### config.mk
export PLATFORM = ihp-sg13g2
export DESIGN_NAME = seq_pattern_tx
export DESIGN_NICKNAME = d
export VERILOG_FILES = /design/src/rtl/seq_pattern_pkg.sv /design/src/rtl/seq_shift_reg.sv /design/src/rtl/seq_pattern_tx.sv
export SDC_FILE = /design/constraint.sdc
export NUM_CORES = 1
export LEC_CHECK = 0
export ABC_AREA = 1
export BUFFER_PORTS_ARGS = -buffer_cell sg13g2_buf_4
export CORE_MARGIN = 30
export CORE_UTILIZATION = 25
export CTS_CLUSTER_SIZE = 8
export DETAILED_ROUTE_END_ITERATION = 12
export PLACE_DENSITY = 0.48
export REMOVE_ABC_BUFFERS = 1
export SETUP_SLACK_MARGIN = 0.02
export SLEW_MARGIN = 20
export SYNTH_ARGS = -nofsm -noshare
export SYNTH_HDL_FRONTEND = slang
export SYNTH_SLANG_ARGS = --single-unit
### constraint.sdc
create_clock -name Clock -period 0.9 [get_ports Clock]
set_input_delay 0.045 -clock Clock [delete_from_list [all_inputs] [get_ports Clock]]
set_output_delay 0.045 -clock Clock [all_outputs]
set_load 0.02 [all_outputs]
### src/rtl/seq_pattern_pkg.sv
// Shared types and constants for the serial pattern transmitter.
// Optional parity bit is enabled by defining SEQ_PATTERN_TX_PARITY_EN.
package seq_pattern_pkg;

  // FSM encoding; 2'b11 is unused and recovers to IDLE
  typedef enum logic [1:0] {
    IDLE  = 2'b00,
    SHIFT = 2'b01,
    GAP   = 2'b10
  } state_t;

  localparam int unsigned DEF_WIDTH      = 8;
  localparam int unsigned DEF_LEN_W      = 4;
  localparam int unsigned DEF_GAP_CYCLES = 1;

  // Extra serial bits appended after the data bits of every frame
`ifdef SEQ_PATTERN_TX_PARITY_EN
  localparam int unsigned PARITY_LEN = 1;
`else
  localparam int unsigned PARITY_LEN = 0;
`endif

endpackage

### src/rtl/seq_shift_reg.sv
// Loadable left-shift register with zero fill; msb is the bit on the wire.
module seq_shift_reg #(
  parameter int unsigned WIDTH = 8
) (
  input  logic             Clock,
  input  logic             Reset,
  input  logic             clear,
  input  logic             load,
  input  logic             shift,
  input  logic [WIDTH-1:0] load_value,
  output logic             msb
);

  logic [WIDTH-1:0] sr_q;

  // Clear beats load beats shift; zeros fill from the LSB end
  always_ff @(posedge Clock or posedge Reset) begin
    if (Reset) begin
      sr_q <= '0;
    end else if (clear) begin
      sr_q <= '0;
    end else if (load) begin
      sr_q <= load_value;
    end else if (shift) begin
      sr_q <= sr_q << 1;
    end
  end

  assign msb = sr_q[WIDTH-1];

endmodule

### src/rtl/seq_pattern_tx.sv
// Serial pattern transmitter: accepts a word + bit count, sends it MSB-first
// on w, then forces GAP_CYCLES idle cycles with w=0.
// Define SEQ_PATTERN_TX_PARITY_EN to append an even-parity bit to each frame.
module seq_pattern_tx
  import seq_pattern_pkg::*;
#(
  parameter int unsigned WIDTH      = DEF_WIDTH,
  parameter int unsigned LEN_W      = DEF_LEN_W,
  parameter int unsigned GAP_CYCLES = DEF_GAP_CYCLES
) (
  input  logic             Clock,
  input  logic             Reset,
  input  logic             in_valid,
  output logic             in_ready,
  input  logic [WIDTH-1:0] in_data,
  input  logic [LEN_W-1:0] in_len,
  output logic             w,
  output logic             busy,
  output logic             done
);

  localparam int unsigned SR_W  = WIDTH + PARITY_LEN;
  localparam int unsigned GAP_W = (GAP_CYCLES > 1) ? $clog2(GAP_CYCLES) : 1;

  state_t             state_q, state_d;
  logic [LEN_W-1:0]   cnt_q, cnt_d;
  logic [GAP_W-1:0]   gap_q, gap_d;
  logic               busy_d, done_d, ready_d;
  logic               sr_clear, sr_load, sr_shift;
  logic [LEN_W-1:0]   len_eff;
  logic [WIDTH-1:0]   data_aligned;
  logic [SR_W-1:0]    sr_load_value;

  // Clamp requested length into 1..WIDTH
  always_comb begin
    len_eff = in_len;
    if (in_len == '0) begin
      len_eff = LEN_W'(1);
    end else if (in_len > LEN_W'(WIDTH)) begin
      len_eff = LEN_W'(WIDTH);
    end
  end

  // Left-align the sent bits so in_data[len-1] lands on the register MSB
  assign data_aligned = in_data << (LEN_W'(WIDTH) - len_eff);

`ifdef SEQ_PATTERN_TX_PARITY_EN
  logic parity;
  // Parity sits directly below the last data bit
  assign parity        = ^data_aligned;
  assign sr_load_value = {data_aligned, 1'b0} | (SR_W'(parity) << (LEN_W'(WIDTH) - len_eff));
`else
  assign sr_load_value = data_aligned;
`endif

  // Next-state, counter and output decode
  always_comb begin
    state_d  = state_q;
    cnt_d    = cnt_q;
    gap_d    = gap_q;
    done_d   = 1'b0;
    sr_clear = 1'b0;
    sr_load  = 1'b0;
    sr_shift = 1'b0;
    case (state_q)
      IDLE: begin
        if (in_valid && in_ready) begin
          sr_load = 1'b1;
          cnt_d   = LEN_W'(len_eff - LEN_W'(1) + LEN_W'(PARITY_LEN));
          state_d = SHIFT;
        end
      end
      SHIFT: begin
        sr_shift = 1'b1;
        if (cnt_q == '0) begin
          done_d = 1'b1;
          if (GAP_CYCLES > 0) begin
            gap_d   = GAP_W'(GAP_CYCLES - 1);
            state_d = GAP;
          end else begin
            state_d = IDLE;
          end
        end else begin
          cnt_d = cnt_q - LEN_W'(1);
        end
      end
      GAP: begin
        if (gap_q == '0) begin
          state_d = IDLE;
        end else begin
          gap_d = gap_q - GAP_W'(1);
        end
      end
      default: begin
        sr_clear = 1'b1;
        cnt_d    = '0;
        gap_d    = '0;
        state_d  = IDLE;
      end
    endcase
    busy_d  = (state_d != IDLE);
    ready_d = (state_d == IDLE);
  end

  // State, counters and registered handshake/status outputs
  always_ff @(posedge Clock or posedge Reset) begin
    if (Reset) begin
      state_q  <= IDLE;
      cnt_q    <= '0;
      gap_q    <= '0;
      busy     <= 1'b0;
      done     <= 1'b0;
      in_ready <= 1'b1;
    end else begin
      state_q  <= state_d;
      cnt_q    <= cnt_d;
      gap_q    <= gap_d;
      busy     <= busy_d;
      done     <= done_d;
      in_ready <= ready_d;
    end
  end

  // Serial bit comes straight from the shift register MSB flop
  seq_shift_reg #(
    .WIDTH(SR_W)
  ) u_shift (
    .Clock      (Clock),
    .Reset      (Reset),
    .clear      (sr_clear),
    .load       (sr_load),
    .shift      (sr_shift),
    .load_value (sr_load_value),
    .msb        (w)
  );

endmodule

### ihp-sg13g2_excerpts/config.mk
# Some lines of ihp-sg13g2/config.mk
# The design's config.mk overrides what is set with ?=.
export DONT_USE_CELLS += \
sg13g2_lgcp_1 \
sg13g2_sighold \
sg13g2_slgcp_1 \
sg13g2_dfrbp_2
export MIN_ROUTING_LAYER    ?= Metal2
export MAX_ROUTING_LAYER    ?= Metal5
### ihp-sg13g2_excerpts/tech.lef
# Some lines of ihp-sg13g2/lef/sg13g2_tech.lef
LAYER Metal2
  TYPE ROUTING ;
  DIRECTION VERTICAL ;
  PITCH 0.48 ;
  WIDTH 0.20 ;
END Metal2
LAYER Metal3
  TYPE ROUTING ;
  DIRECTION HORIZONTAL ;
  PITCH 0.42 ;
  WIDTH 0.20 ;
END Metal3
LAYER Metal4
  TYPE ROUTING ;
  DIRECTION VERTICAL ;
  PITCH 0.48 ;
  WIDTH 0.20 ;
END Metal4
LAYER Metal5
  TYPE ROUTING ;
  DIRECTION HORIZONTAL ;
  PITCH 0.42 ;
  WIDTH 0.20 ;
END Metal5
# Some lines of ihp-sg13g2/lef/sg13g2_stdcell.lef
SITE CoreSite
  CLASS CORE ;
  SIZE 0.48 BY 3.78 ;
END CoreSite
### ihp-sg13g2_excerpts/setRC.tcl
# Some lines of ihp-sg13g2/setRC.tcl
# kohm/um and pF/um, for estimates until the routed wires are extracted.
set_layer_rc -layer Metal2 -resistance 2.53519E-03 -capacitance 1.69121E-04
set_layer_rc -layer Metal3 -resistance 1.54329E-03 -capacitance 1.82832E-04
set_layer_rc -layer Metal4 -resistance 6.31424E-04 -capacitance 1.66454E-04
set_layer_rc -layer Metal5 -resistance 6.84051E-04 -capacitance 8.57431E-05
set_wire_rc -signal -resistance 2.07259E-03 -capacitance 1.73072E-04
set_wire_rc -clock -resistance 2.48603E-03 -capacitance 1.44812E-04
### ihp-sg13g2_excerpts/cells.lib
/* Parts of the Liberty data used for synthesis and timing (excerpt, values as in the source).
   Cells: for some kinds of gate, the type with the most total area after synthesis of the first
   run. It also covers part of the worst setup path after layout of the first run. Some of that
   path's arcs have their delay table, with only the index points near the path's slews and loads.
   Other cells, attributes and tables are omitted. */
/* ihp-sg13g2/lib/sg13g2_stdcell_typ_1p20V_25C.lib */
library (sg13g2_stdcell_typ_1p20V_25C) {
  delay_model : table_lookup;
  capacitive_load_unit (1,pf);
  leakage_power_unit : "1pW";
  time_unit : "1ns";
  voltage_unit : "1V";
  nom_temperature : 25;
  nom_voltage : 1.2;
  operating_conditions (sg13g2_stdcell_typ_1p20V_25C) {
    process : 1;
    temperature : 25;
    voltage : 1.2;
  }
  lu_table_template (TIMING_DELAY_7x7ds1) {
    variable_1 : input_net_transition;
    variable_2 : total_output_net_capacitance;
  }
  cell (sg13g2_a21oi_1) {
    area : 9.072;
    cell_leakage_power : 114.477;
    pin (Y) {
      direction : "output";
      function : "!((A1*A2)+B1)";
    }
    pin (A1) {
      direction : "input";
      capacitance : 0.00301392;
    }
    pin (A2) {
      direction : "input";
      capacitance : 0.00304949;
    }
    pin (B1) {
      direction : "input";
      capacitance : 0.00287829;
    }
  }
  cell (sg13g2_buf_2) {
    area : 9.072;
    pin (X) {
      direction : "output";
      function : "A";
      timing () {
        related_pin : "A";
        timing_sense : positive_unate;
        timing_type : combinational;
        cell_fall (TIMING_DELAY_7x7ds1) {
          index_1 ("0.0186, 0.0966");
          index_2 ("0.001, 0.0468");
          values ( \
            "0.0610477, 0.122568", \
            "0.0973287, 0.160149" \
          );
        }
      }
    }
    pin (A) {
      direction : "input";
      capacitance : 0.00261926;
    }
  }
  cell (sg13g2_dfrbpq_1) {
    area : 48.9888;
    cell_leakage_power : 510.516;
    pin (Q) {
      direction : "output";
      function : "IQ";
    }
    pin (CLK) {
      direction : "input";
      capacitance : 0.00276968;
    }
    pin (D) {
      direction : "input";
      capacitance : 0.00141962;
    }
    pin (RESET_B) {
      direction : "input";
      capacitance : 0.00508666;
    }
    ff (IQ,IQN) {
      clear : "RESET_B'";
      clocked_on : "CLK";
      next_state : "D";
    }
  }
  cell (sg13g2_dfrbpq_2) {
    area : 50.8032;
    pin (Q) {
      direction : "output";
      function : "IQ";
      timing () {
        related_pin : "CLK";
        timing_sense : non_unate;
        timing_type : rising_edge;
        cell_fall (TIMING_DELAY_7x7ds1) {
          index_1 ("0.0186, 0.0966, 0.174");
          index_2 ("0.001, 0.0468, 0.078");
          values ( \
            "0.166796, 0.229169, 0.264228", \
            "0.204373, 0.266674, 0.301771", \
            "0.229688, 0.291984, 0.327085" \
          );
        }
      }
    }
    pin (CLK) {
      direction : "input";
      capacitance : 0.00277906;
    }
    pin (D) {
      direction : "input";
      capacitance : 0.00142328;
    }
    pin (RESET_B) {
      direction : "input";
      capacitance : 0.00513072;
    }
    ff (IQ,IQN) {
      clear : "RESET_B'";
      clocked_on : "CLK";
      next_state : "D";
    }
  }
  cell (sg13g2_nand2_1) {
    area : 7.2576;
    cell_leakage_power : 81.2456;
    pin (Y) {
      direction : "output";
      function : "!(A*B)";
    }
    pin (A) {
      direction : "input";
      capacitance : 0.00288593;
    }
    pin (B) {
      direction : "input";
      capacitance : 0.00297812;
    }
  }
  cell (sg13g2_nand3_1) {
    area : 9.072;
    pin (Y) {
      direction : "output";
      function : "!(A*B*C)";
      timing () {
        related_pin : "B";
        timing_sense : negative_unate;
        timing_type : combinational;
        cell_rise (TIMING_DELAY_7x7ds1) {
          index_1 ("0.0186, 0.0966, 0.174");
          index_2 ("0.001, 0.0234");
          values ( \
            "0.0295372, 0.0930953", \
            "0.057047, 0.136423", \
            "0.0721303, 0.171405" \
          );
        }
      }
    }
    pin (A) {
      direction : "input";
      capacitance : 0.00287977;
    }
    pin (B) {
      direction : "input";
      capacitance : 0.00300949;
    }
    pin (C) {
      direction : "input";
      capacitance : 0.00297917;
    }
  }
  cell (sg13g2_nor2b_2) {
    area : 12.7008;
    pin (Y) {
      direction : "output";
      function : "!(A+!B_N)";
      timing () {
        related_pin : "A";
        timing_sense : negative_unate;
        timing_type : combinational;
        cell_rise (TIMING_DELAY_7x7ds1) {
          index_1 ("0.0186, 0.0966");
          index_2 ("0.001, 0.0468");
          values ( \
            "0.0307219, 0.166918", \
            "0.0513053, 0.202243" \
          );
        }
      }
    }
    pin (A) {
      direction : "input";
      capacitance : 0.00567165;
    }
    pin (B_N) {
      direction : "input";
      capacitance : 0.00268047;
    }
  }
  cell (sg13g2_o21ai_1) {
    area : 9.072;
    cell_leakage_power : 126.64;
    pin (Y) {
      direction : "output";
      function : "!((A1+A2)*B1)";
    }
    pin (A1) {
      direction : "input";
      capacitance : 0.00337155;
    }
    pin (A2) {
      direction : "input";
      capacitance : 0.0033406;
    }
    pin (B1) {
      direction : "input";
      capacitance : 0.00320963;
    }
  }
}
* Word level (Yosys, flattened, before mapping) *
Cells that the tools add are included.

storage, ports and cells
  register bits after elaboration = 18
  input port bits = 15
  output and inout port bits = 4
  logic and storage cells = 50

cells by class
  add/subtract/negate cells = 4
  $lt $le $gt $ge = 1
  eq/ne operators = 6
  shift operators = 1
  multiplexer cells = 20
  bitwise logic cells = 2
  reductions and logical operators = 9

operators with widths
  operator             count
  $mux 8               3
  $mux 4               4
  $pmux 4 s3           1
  $logic_not 4->1      2
  $shl 8x4->8          1
  $sub 4x1->4 const B  2
  $mux 1               7
  $mux 2               3
  $ne 2x2->1 const B   3
  $pmux 2 s3           1
  $gt 4x4->1 const B   1
  $logic_not 2->1      2
  $sub 4x4->4 const A  1
  $ne 3x1->1 const B   1
  $pmux 1 s3           1
  $reduce_and 3->1     1
  $reduce_or 3->1      1
  $eq 2x1->1 const B   1
  $eq 2x2->1 const B   1
  $not 1->1            2
  $reduce_and 2->1     1
  $reduce_bool 2->1    1
  $logic_and 1x1->1    1
  $sub 1x1->1 const B  1

* Depth between registers and ports, before layout *
Gate-level depths: netlist of the first run.

  word-level depth = 7
  mapped depth = 11
  depth with buffers taken out = 11

* Modules after synthesis *
A second synthesis of the first run with hierarchy kept.

unflattened totals
  cell total of the unflattened synthesis = 185
  area total of the unflattened synthesis = 2157.3 µm²

by module, submodules not included
  module          times used  cells an instance  area an instance (µm²)  sequential area each (µm²)
  seq_pattern_tx  1           125                1340.8                  391.9
  seq_shift_reg   1           60                 816.5                   391.9

* Worst setup path before layout of the first run *
No wires, ideal clock.

  kind = flip-flop to flip-flop
  from = reg, netlist name done
  to = reg u_shift.sr_q[5]
  setup time = 122 ps
  arrival time = 907 ps
  data required time = 778 ps
  path slack = -129 ps
  cell stages (with the launch flop) = 9
  path buffers = 0
  period minus slack after synthesis = 1029 ps
  path through = dfrbpq_1 -> nand3b_1 -> nand2b_2 -> nor2_2 -> inv_2 -> a21oi_1 -> nand2_1 -> nand3_1 -> o21ai_1

RTL lines
  item                  line                 source
  to (signal assigned)  seq_shift_reg.sv:23  sr_q <= load_value;
  to (signal assigned)  seq_shift_reg.sv:25  sr_q <= sr_q << 1;
  to (decl)             seq_shift_reg.sv:14  logic [WIDTH-1:0] sr_q;

* The excerpt's cells in the synthesized netlist of the first run *
instances and area
  library cell      count  area (µm²)
  dfrbpq_1          16     783.8
  nand2_1           32     232.2
  o21ai_1           16     145.2
  a21oi_1           11     99.8
  nand3_1           8      72.6
  nor2b_2           3      38.1
  buf_2             1      9.1
  other types (12)  59     487.9
  total             146    1868.7

* Worst setup path after layout of the first run, arc by arc *
Extracted parasitics: loads include the wires, and delays are computed at the effective capacitance, not at the whole load.

start of the path
  kind = flip-flop to flip-flop
  launch clock arrival = 0.1805 ns

arcs
  library cell  timing arc  edges         wire delay to the input (ns)  slew at the input (ns)  load (pF)  cell delay (ns)
  dfrbpq_2      CLK to Q    rise to fall  0.0000                        0.0336                  0.0086     0.1844
  nand3b_1      A_N to Y    fall to fall  0.0000                        0.0273                  0.0076     0.1205
  nand2b_2      A_N to Y    fall to fall  0.0001                        0.0866                  0.0152     0.1497
  buf_2         A to X      fall to fall  0.0002                        0.0597                  0.0152     0.0994
  nor2b_2       A to Y      fall to rise  0.0002                        0.0363                  0.0227     0.1012
  nand3_1       A to Y      rise to fall  0.0004                        0.1092                  0.0040     0.0919
  nand3_1       B to Y      fall to rise  0.0000                        0.0706                  0.0044     0.0590
  nand2_1       A to Y      rise to fall  0.0000                        0.0438                  0.0033     0.0477
  nand2_1       A to Y      fall to rise  0.0000                        0.0391                  0.0018     0.0309

end of the path
  arrival time = 1.0663 ns
  data required time = 0.9687 ns
  path slack = -0.0976 ns

==> impl_metrics.yaml, run 1 <==
clocking:
  cts_buffers: 5
  cts_hold_buffers: 0
  cts_htree_levels: 2
  insertion_delay_ns: 0.18
  clk_pin_slew_worst_paths_ns: 0.03
  clock_sinks: 16
  clockBufferDepth: 2
  clk_root_buffer_cell: "buf_4"
  cts_tree: "built"
worst_hold_path:
  hold_path_class: "in -> async"
setup_path:
  critPathMaxFanout: 4
  critical_path_required_ns: 0.97
  cp-start-kind: "flip-flop"
  rrSetupSlack_ns: -0.1
  cp.arrival_ns: 1.07
  path_class: "reg -> reg"
  r2r_end: "u_shift.sr_q[7]"
  r2r_cells: 8
  end_kind: "flip-flop"
  reg2reg_from: "done"
place:
  gp_congestion: 0.504
  place_ws_ns: -0.172
  hpwlAfterDp_mm: 3.50
  port-buffer-count: 18
  placed_cell_area_mm2: 0.00241
detailed_routing:
  vias: 1089
  wire_per_inst_um: 19.5
  ant_nets: 0
  drc_errors: 0
  wl_metal3_mm: 2.12
  wl_metal2_mm: 2.02
  drt-total-wl_mm: 4.16
  drt_first_pass_iters: 4
  drt_iter0_drc: 38
  wl_metal4_um: 21
  viasPerCell: 5.11
synthesis:
  synth_cells: 146
  ys_ff_latch: 16
  synth_top_area_cell: "dfrbpq_1"
  synth_top_area_share_pct: 41.9
  synth_area_per_cell_um2: 12.8
  yosysWarnings: 1
  synth_area_mm2: 0.00187
  seq_area_frac_synth_pct: 41.9
  yosys-top-cells-area: "dfrbpq_1 42%, nand2_1 12%, o21ai_1 7.8%"
  synth_cell_type_count: 19
timing:
  drv_fanout: 0
  final_critical_path_setup_slack_ns: -0.0976
  rsz0062_at_grt: "yes"
  slew_viol_final: 0
  hold_viol: 0
  setup_viol: 10
  skew_ns: 0.00313
  period_needed_ns: 0.998
  worst_pin_slew_ns: 0.164
  fin_crit_sh_pct: 111
  relSlewSlack_pct: 93.5
  fmax_mhz: 1000
global_routing:
  grt_usage_pct: 2.78
  antenna_found_initial: 0
  grt_max_degree: 9
  grt_pass1_vias: 1193
  grt_overflow_total: 0
  grt_pass1_wl_mm: 6.75
floorplanning:
  taps: 0
  dieArea_mm2: 0.0215
  core_region_area_mm2: 0.00715
  fp.dieW_um: 146
  ios: 19
  core.rowCount: 22
  initial_utilization_pct: 26.2
  die-height_um: 146
pwr:
  ir_drop_mv: 7.46
  cellPowerDensity_mw_per_mm2: 1240
  power_mw: 3.23
  power.leakage_nw: 290
cells_and_area:
  nets: 230
  fin_area_mm2: 0.00261
  final_common_cell: "buf_1"
  final_cell_mix: "40 x buf_1, 29 x nand2_1, 23 x buf_4"
  area_growth_pct: 39.5
  multi_input_comb_area_mm2: 0.00101
  n_antenna_cell: 0
  nFillCells: 511
  ff_latch_area_um2: 786
  drive_above_1_share_pct: 27.7
status:
  outcome: "complete, but fails checks"
  violations: "setup timing"
job:
  max_cap_viol_count: 0
-- synthesized netlist by cell type --
library cell	instances
nand3_1	8
dfrbpq_1	16
a22oi_1	4
o21ai_1	16
a21oi_1	11
buf_2	1
nor3_1	6
nand3b_1	1
nand2b_1	4
xnor2_1	1
nand2b_2	1
nand2_1	32
nand2_2	2
nor2b_1	4
inv_2	4
nor2_1	10
nor2_2	6
nor2b_2	3
inv_1	16
-- kinds of logic after synthesis --
group | Yosys count | synth area share, %
DFF | 16 | 41.9
buffers and inverters | 21 | 6.70
and+or+nand+nor | 77 | 35.1
xor gates and xnor gates | 1 | 0.777
AOI/OAI and AO/OA | 31 | 15.4
-- per-layer routing --
layer / global-route usage (%) / share of wire, % / up-vias
Metal5: 0 / 0 / -
Metal2: 6.02 / 49 / 462
Metal1: - / - / 621
Metal3: 5.18 / 51 / 6
Metal4: 0 / 0.50 / 0
-- worst max path at each step --
stage	start	to	slack (ns)	cells past startpoint
floorplan	done	u_shift.sr_q[5]	-0.13	8
finish	done	u_shift.sr_q[7]	-0.1	8
detailed placement	done	u_shift.sr_q[4]	-0.17	8
global placement	in_ready	u_shift.sr_q[4]	-0.14	9
CTS	done	u_shift.sr_q[7]	-0.11	8
global route	in_ready	u_shift.sr_q[3]	-0.22	8
-- critical path: stages (launching register included) --
cell,delay (ns)
dfrbpq_2,0.18
nand3b_1,0.12
nand2b_2,0.15
buf_2,0.10
nor2b_2,0.10
nand3_1,0.09
nand3_1,0.06
nand2_1,0.05
nand2_1,0.03
-- state kept, by name (all words and copies together), names as in the netlist --
name          flops
busy              1
cnt_q             4
done              1
in_ready          1
state_q           1
u_shift.sr_q      8
-- repair_timing --
item                                    4_1_cts  5_1_grt
pin swaps                                     8        9
hold endpoints to repair                      0        0
gates resized for setup                      11        7
setup buffers                                 5        1
endpoints found under the setup margin       13       13
-- metrics by stage --
stage               instances  util, %  hold slack [ns]  TNS [ns]
floorplan                 145        -            0.174    -0.824
global placement          203     33.8            0.282     -1.19
detailed placement        203     33.8            0.279     -1.18
CTS                       213     36.2            0.137    -0.727
global route              213     36.5            0.145     -1.78
finish                    213     36.5            0.137    -0.646
-- report_power, final --
group,switching (mW),internal [mW]
logic,0.772,0.628
registers,0.0771,1.39
clock network,0.153,0.203
-- final cells by class --
| type | instances | share of cell area, % |
|---|---|---|
| clock buffers | 5 | 2.78 |
| flip-flops and latches | 16 | 30.1 |
| multi-input cells | 109 | 38.8 |
| inverters | 20 | 4.80 |
| repair buffers | 63 | 23.5 |
Power figures use the tool's default switching activity.
==> run 2, diff against run 1 <==
- REMOVE_ABC_BUFFERS: 1 -> not set
==> run 2 against run 1 <==
The run still ends with setup timing unresolved. Highest routed layer unchanged. Worst hold slack better by 0.0075 ns. Count of clock-buffer cells in the layout rose by 3. Clock power up 15%. Via count is 5.4% higher. First-iteration DRC count increased by 42%. Sequential share of layout area decreased by 0.72 points. Worst setup slack lost 0.0014 ns. Die area is the same. Combinational power about the same. Utilization up 0.89 points.
==> impl_metrics.yaml, run 2 (same netlist as run 1, synthesis figures left out) <==
status:
  outcome: "complete, but fails checks"
  violations: "setup timing"
detailed_routing:
  wire_per_inst_um: 19.3
  drc_errors: 0
  drt-total-wl_mm: 4.30
  drt_iter0_drc: 54
  ant_nets: 0
  viasPerCell: 5.15
  vias: 1148
  drt_first_pass_iters: 4
floorplanning:
  initial_utilization_pct: 26.2
  dieArea_mm2: 0.0215
  ios: 19
  taps: 0
  die-height_um: 146
  fp.dieW_um: 146
  core_region_area_mm2: 0.00715
  core.rowCount: 22
place:
  hpwlAfterDp_mm: 3.61
  gp_congestion: 0.505
  port-buffer-count: 18
  placed_cell_area_mm2: 0.00245
pwr:
  ir_drop_mv: 7.58
  power_mw: 3.29
  cellPowerDensity_mw_per_mm2: 1230
  power.leakage_nw: 284
clocking:
  clk_root_buffer_cell: "buf_4"
  cts_buffers: 5
  clk_pin_slew_worst_paths_ns: 0.04
  cts_tree: "built"
  cts_hold_buffers: 0
  clock_sinks: 16
  cts_htree_levels: 2
  insertion_delay_ns: 0.18
  clockBufferDepth: 2
cells_and_area:
  largest_reg_flops: 8
  final_cell_mix: "49 x buf_1, 29 x nand2_1, 23 x buf_4"
  nFillCells: 519
  top_regs: "u_shift.sr_q (8), cnt_q (4)"
  n_antenna_cell: 0
  nets: 237
  drive_above_1_share_pct: 26.5
  fin_area_mm2: 0.00267
  area_growth_pct: 42.9
  top_register: "u_shift.sr_q"
  final_common_cell: "buf_1"
global_routing:
  grt_pass1_vias: 1267
  grt_pass1_wl_mm: 7.09
  grt_max_degree: 8
  grt_usage_pct: 2.85
  grt_overflow_total: 0
  antenna_found_initial: 0
setup_path:
  critPathMaxFanout: 4
  critical_path_required_ns: 0.97
  critical_path_buf_inv_count: 2
  r2r_end: "u_shift.sr_q[6]"
  end_kind: "flip-flop"
  path_common_cell: "o21ai_1"
  critPathSlowestCell: "dfrbpq_1"
  cp_top_family: "simple AND/OR/NAND/NOR gates"
  cp-start-kind: "flip-flop"
  r2r_cells: 8
  crit_chain: "inv_2, nand3b_1, nand2b_2, nor2_2, buf_1, o21ai_1, nor3_2, o21ai_1"
  critical_path.max_stage_delay_ns: 0.18
  cp.arrival_ns: 1.06
  rrSetupSlack_ns: -0.1
  reg2reg_from: "in_ready"
  path_class: "reg -> reg"
worst_hold_path:
  min_to: "u_shift.sr_q[0]"
  min_from: "in_data[0]"
  whs_path_depth: 4
  hold_path_class: "in -> reg"
timing:
  slew_viol_final: 0
  rsz0062_at_grt: "yes"
  fmax_mhz: 1000
  skew_ns: 0.00365
  relSlewSlack_pct: 92.3
  final_critical_path_setup_slack_ns: -0.0990
  worst_pin_slew_ns: 0.193
  setup_viol: 11
  period_needed_ns: 0.999
  fin_crit_sh_pct: 111
  drv_fanout: 0
  hold_viol: 0
synthesis:
  syn_nets: 161
job:
  max_cap_viol_count: 0
[run 2: cell count changes in the layout (fill, tap and decap cells not counted), sizes merged]
| cell | change |
|---|---|
| buf | +10 |
[run 2: worst min-delay path: stages]
cell and delay (ns):
buf_4 0.06, nand2_1 0.06, buf_1 0.07, o21ai_1 0.06
[run 2: power by group]
group | total, mW | internal (mW) | switching [mW]
clock | 0.409 | 0.241 | 0.168
sequential | 1.48 | 1.39 | 0.0894
combinational | 1.40 | 0.626 | 0.775
[run 2: per-stage QoR]
| stage | setup WS, ns | utilization [%] | TNS [ns] | std cells | hold WS, ns |
|---|---|---|---|---|---|
| floorplan | -0.103 | - | -0.534 | 146 | 0.174 |
| global placement | -0.138 | 34.3 | -0.776 | 206 | 0.283 |
| detailed placement | -0.141 | 34.3 | -0.974 | 206 | 0.279 |
| CTS | -0.112 | 36.9 | -0.867 | 221 | 0.144 |
| global route | -0.209 | 37.4 | -2.02 | 223 | 0.156 |
| finish | -0.0990 | 37.4 | -0.768 | 223 | 0.144 |
[run 2: per-layer routing]
metal	track usage (%)	wire length, um
Metal5	0	0
Metal2	6.58	2260
Metal4	0	21
Metal3	5.00	2020
[run 2: worst max-delay path by stage]
stage | startpoint | endpoint | cells after the start
after floorplan | done | u_shift.sr_q[5] | 8
after global placement | done | u_shift.sr_q[5] | 8
after detailed placement | done | u_shift.sr_q[5] | 8
after CTS | in_ready | u_shift.sr_q[6] | 8
after global routing | done | u_shift.sr_q[4] | 8
final | in_ready | u_shift.sr_q[6] | 8
[run 2: area by class of cell]
| class | count | area (um2) | area share, % |
|---|---|---|---|
| Sequential cell | 16 | 786 | 29.4 |
| Multi-Input combinational cell | 109 | 1010 | 38.0 |
| Inverter | 20 | 127 | 4.76 |
| Clock buffer | 8 | 94.3 | 3.53 |
| Timing Repair Buffer | 70 | 650 | 24.3 |
[run 2: timing repair]
item / CTS / global route
setup buffers: 8 / 2
pin swaps: 10 / 5
resized for setup: 11 / 4
setup endpoints to repair: 12 / 13
==> run 3, diff against run 2 <==
- CORE_AREA: not set -> 30 30 93 96
- CORE_MARGIN: 30 -> not set
- CORE_UTILIZATION: 25 -> not set
- DIE_AREA: not set -> 0 0 123 126
- PLACE_DENSITY: 0.48 -> 0.78
==> run 3 against run 2 <==
Combinational power up 4%. Die area down 28%. Register-to-register slack worse by 0.02 ns. Global-route usage up 0.93 points. Count of clock-buffer cells in the layout unchanged. The run still ends with setup timing unresolved. Via count up 3.0%. Power down 1.7%. Flip-flop and latch count unchanged. Sequential power about the same. Worst hold slack worse by 0.0058 ns. Worst setup slack worse by 0.020 ns. Maximum frequency down 1.9%.
==> impl_metrics.yaml, run 3 (same netlist as run 1, synthesis figures left out) <==
clocking:
  clockBufferDepth: 2
  clk_pin_slew_worst_paths_ns: 0.05
  cts_tree: "built"
  clock_sinks: 16
  cts_buffers: 5
  cts_hold_buffers: 0
  cts_htree_levels: 2
  insertion_delay_ns: 0.18
  clk_root_buffer_cell: "buf_2"
global_routing:
  grt_max_degree: 9
  antenna_found_initial: 0
  grt_pass1_vias: 1154
  grt_usage_pct: 3.78
  grt_overflow_total: 0
  grt_pass1_wl_mm: 6.70
cells_and_area:
  final_common_cell: "buf_1"
  n_antenna_cell: 0
  fin_area_mm2: 0.00263
  top_register: "u_shift.sr_q"
  largest_reg_flops: 8
  nets: 234
  final_cell_mix: "48 x buf_1, 30 x nand2_1, 19 x buf_4"
  top_regs: "u_shift.sr_q (8), cnt_q (4)"
  finalCoreUtilization_pct: 65.7
  drive_above_1_share_pct: 26.4
  area_growth_pct: 40.9
timing:
  fin_crit_sh_pct: 113
  hold_ws_ns: 0.138
  fmax_mhz: 982
  skew_ns: 0.00616
  setup_viol: 12
  rsz0062_at_grt: "yes"
  finalSetupTns_ns: -0.883
  worst_pin_slew_ns: 0.154
  slew_viol_final: 0
  final_critical_path_setup_slack_ns: -0.119
  period_needed_ns: 1.02
  relSlewSlack_pct: 93.8
  hold_viol: 0
  drv_fanout: 0
detailed_routing:
  wire_per_inst_um: 19.3
  drt-total-wl_mm: 4.25
  drc_errors: 0
  vias: 1182
  viasPerCell: 5.37
  drt_iter0_drc: 74
  ant_nets: 0
  drt_first_pass_iters: 4
status:
  violations: "setup timing"
  outcome: "complete, but fails checks"
setup_path:
  cp.arrival_ns: 1.08
  rrSetupSlack_ns: -0.12
  critPathMaxFanout: 4
  end_kind: "flip-flop"
  critical_path_required_ns: 0.96
  path_class: "reg -> reg"
  r2r_end: "u_shift.sr_q[3]"
  reg2reg_from: "in_ready"
  cp-start-kind: "flip-flop"
  r2r_cells: 8
worst_hold_path:
  whs_path_depth: 4
  min_to: "u_shift.sr_q[0]"
  min_from: "in_data[0]"
  hold_path_class: "in -> reg"
pwr:
  ir_drop_mv: 11.5
  cellPowerDensity_mw_per_mm2: 1230
  power.leakage_nw: 101
place:
  hpwlAfterDp_mm: 3.40
  gp_congestion: 0.514
  port-buffer-count: 18
  placed_cell_area_mm2: 0.00244
floorplanning:
  initial_utilization_pct: 46.6
  fp.dieW_um: 123
  die-height_um: 126
  taps: 0
  core_region_area_mm2: 0.00401
  core.rowCount: 17
  ios: 19
  dieArea_mm2: 0.0155
job:
  max_cap_viol_count: 0
synthesis:
  syn_nets: 161
==> run 3: cell count changes in the layout (fill, tap and decap cells not counted) <==
cell and change:
buf_4 -4, inv_2 +2, nor2_1 -2, nor2_2 +2, buf_1 -1, buf_2 +1, buf_8 +1, inv_1 -1
inv_4 -1, nand2_1 +1, nand2_2 -1, nor3_1 +1, nor3_2 -1
==> run 3: metrics by stage <==
step | cells | worst slack [ns] | total power, mW
finish | 220 | -0.119 | 3.24
global route | 220 | -0.215 | 3.45
CTS | 216 | -0.0858 | 3.18
detailed placement | 202 | -0.106 | 2.78
global placement | 202 | -0.0678 | 2.71
floorplan | 146 | -0.103 | 2.22
==> run 3: worst max path at each step <==
stage                        start  cells past startpoint         endpoint
after floorplan               done                      8  u_shift.sr_q[5]
after global placement    in_ready                      9  u_shift.sr_q[4]
after detailed placement  in_ready                      9  u_shift.sr_q[4]
after CTS                 in_ready                      8  u_shift.sr_q[6]
after global routing      in_ready                      8  u_shift.sr_q[3]
final                     in_ready                      8  u_shift.sr_q[3]
==> run 3: worst max-delay path, stage by stage (launching register included) <==
cell and delay [ns]:
dfrbpq_1 0.18, inv_2 0.03, nand3b_1 0.11, nand2b_2 0.15, nor2_2 0.11, buf_1 0.10
nand3_1 0.07, a21oi_1 0.08, nand2b_1 0.07
==> run 3: layout make-up <==
cell class | instances | area (um2)
fill | 218 | 1380
multi-input combinational | 109 | 1010
sequential | 16 | 786
timing repair buffer | 67 | 644
inverter | 20 | 125
clock buffer | 8 | 67.1
==> run 3: where the power goes <==
| group | internal, mW | total, mW | switching [mW] |
|---|---|---|---|
| Combinational | 0.652 | 1.45 | 0.802 |
| Sequential | 1.39 | 1.48 | 0.0893 |
| Clock | 0.147 | 0.305 | 0.158 |
==> run 3: timing repair <==
item                       CTS  global route
resized for setup            7             6
setup buffers                7             6
pin swaps                   10             6
setup endpoints to repair   12            13
==> run 3: layer usage <==
metal / GRT usage [%] / routed length [um] / vias up
Metal1: - / - / 632
Metal5: 0 / 0 / -
Metal3: 5.67 / 1810 / 31
Metal2: 10.0 / 2250 / 519
Metal4: 0 / 182 / 0
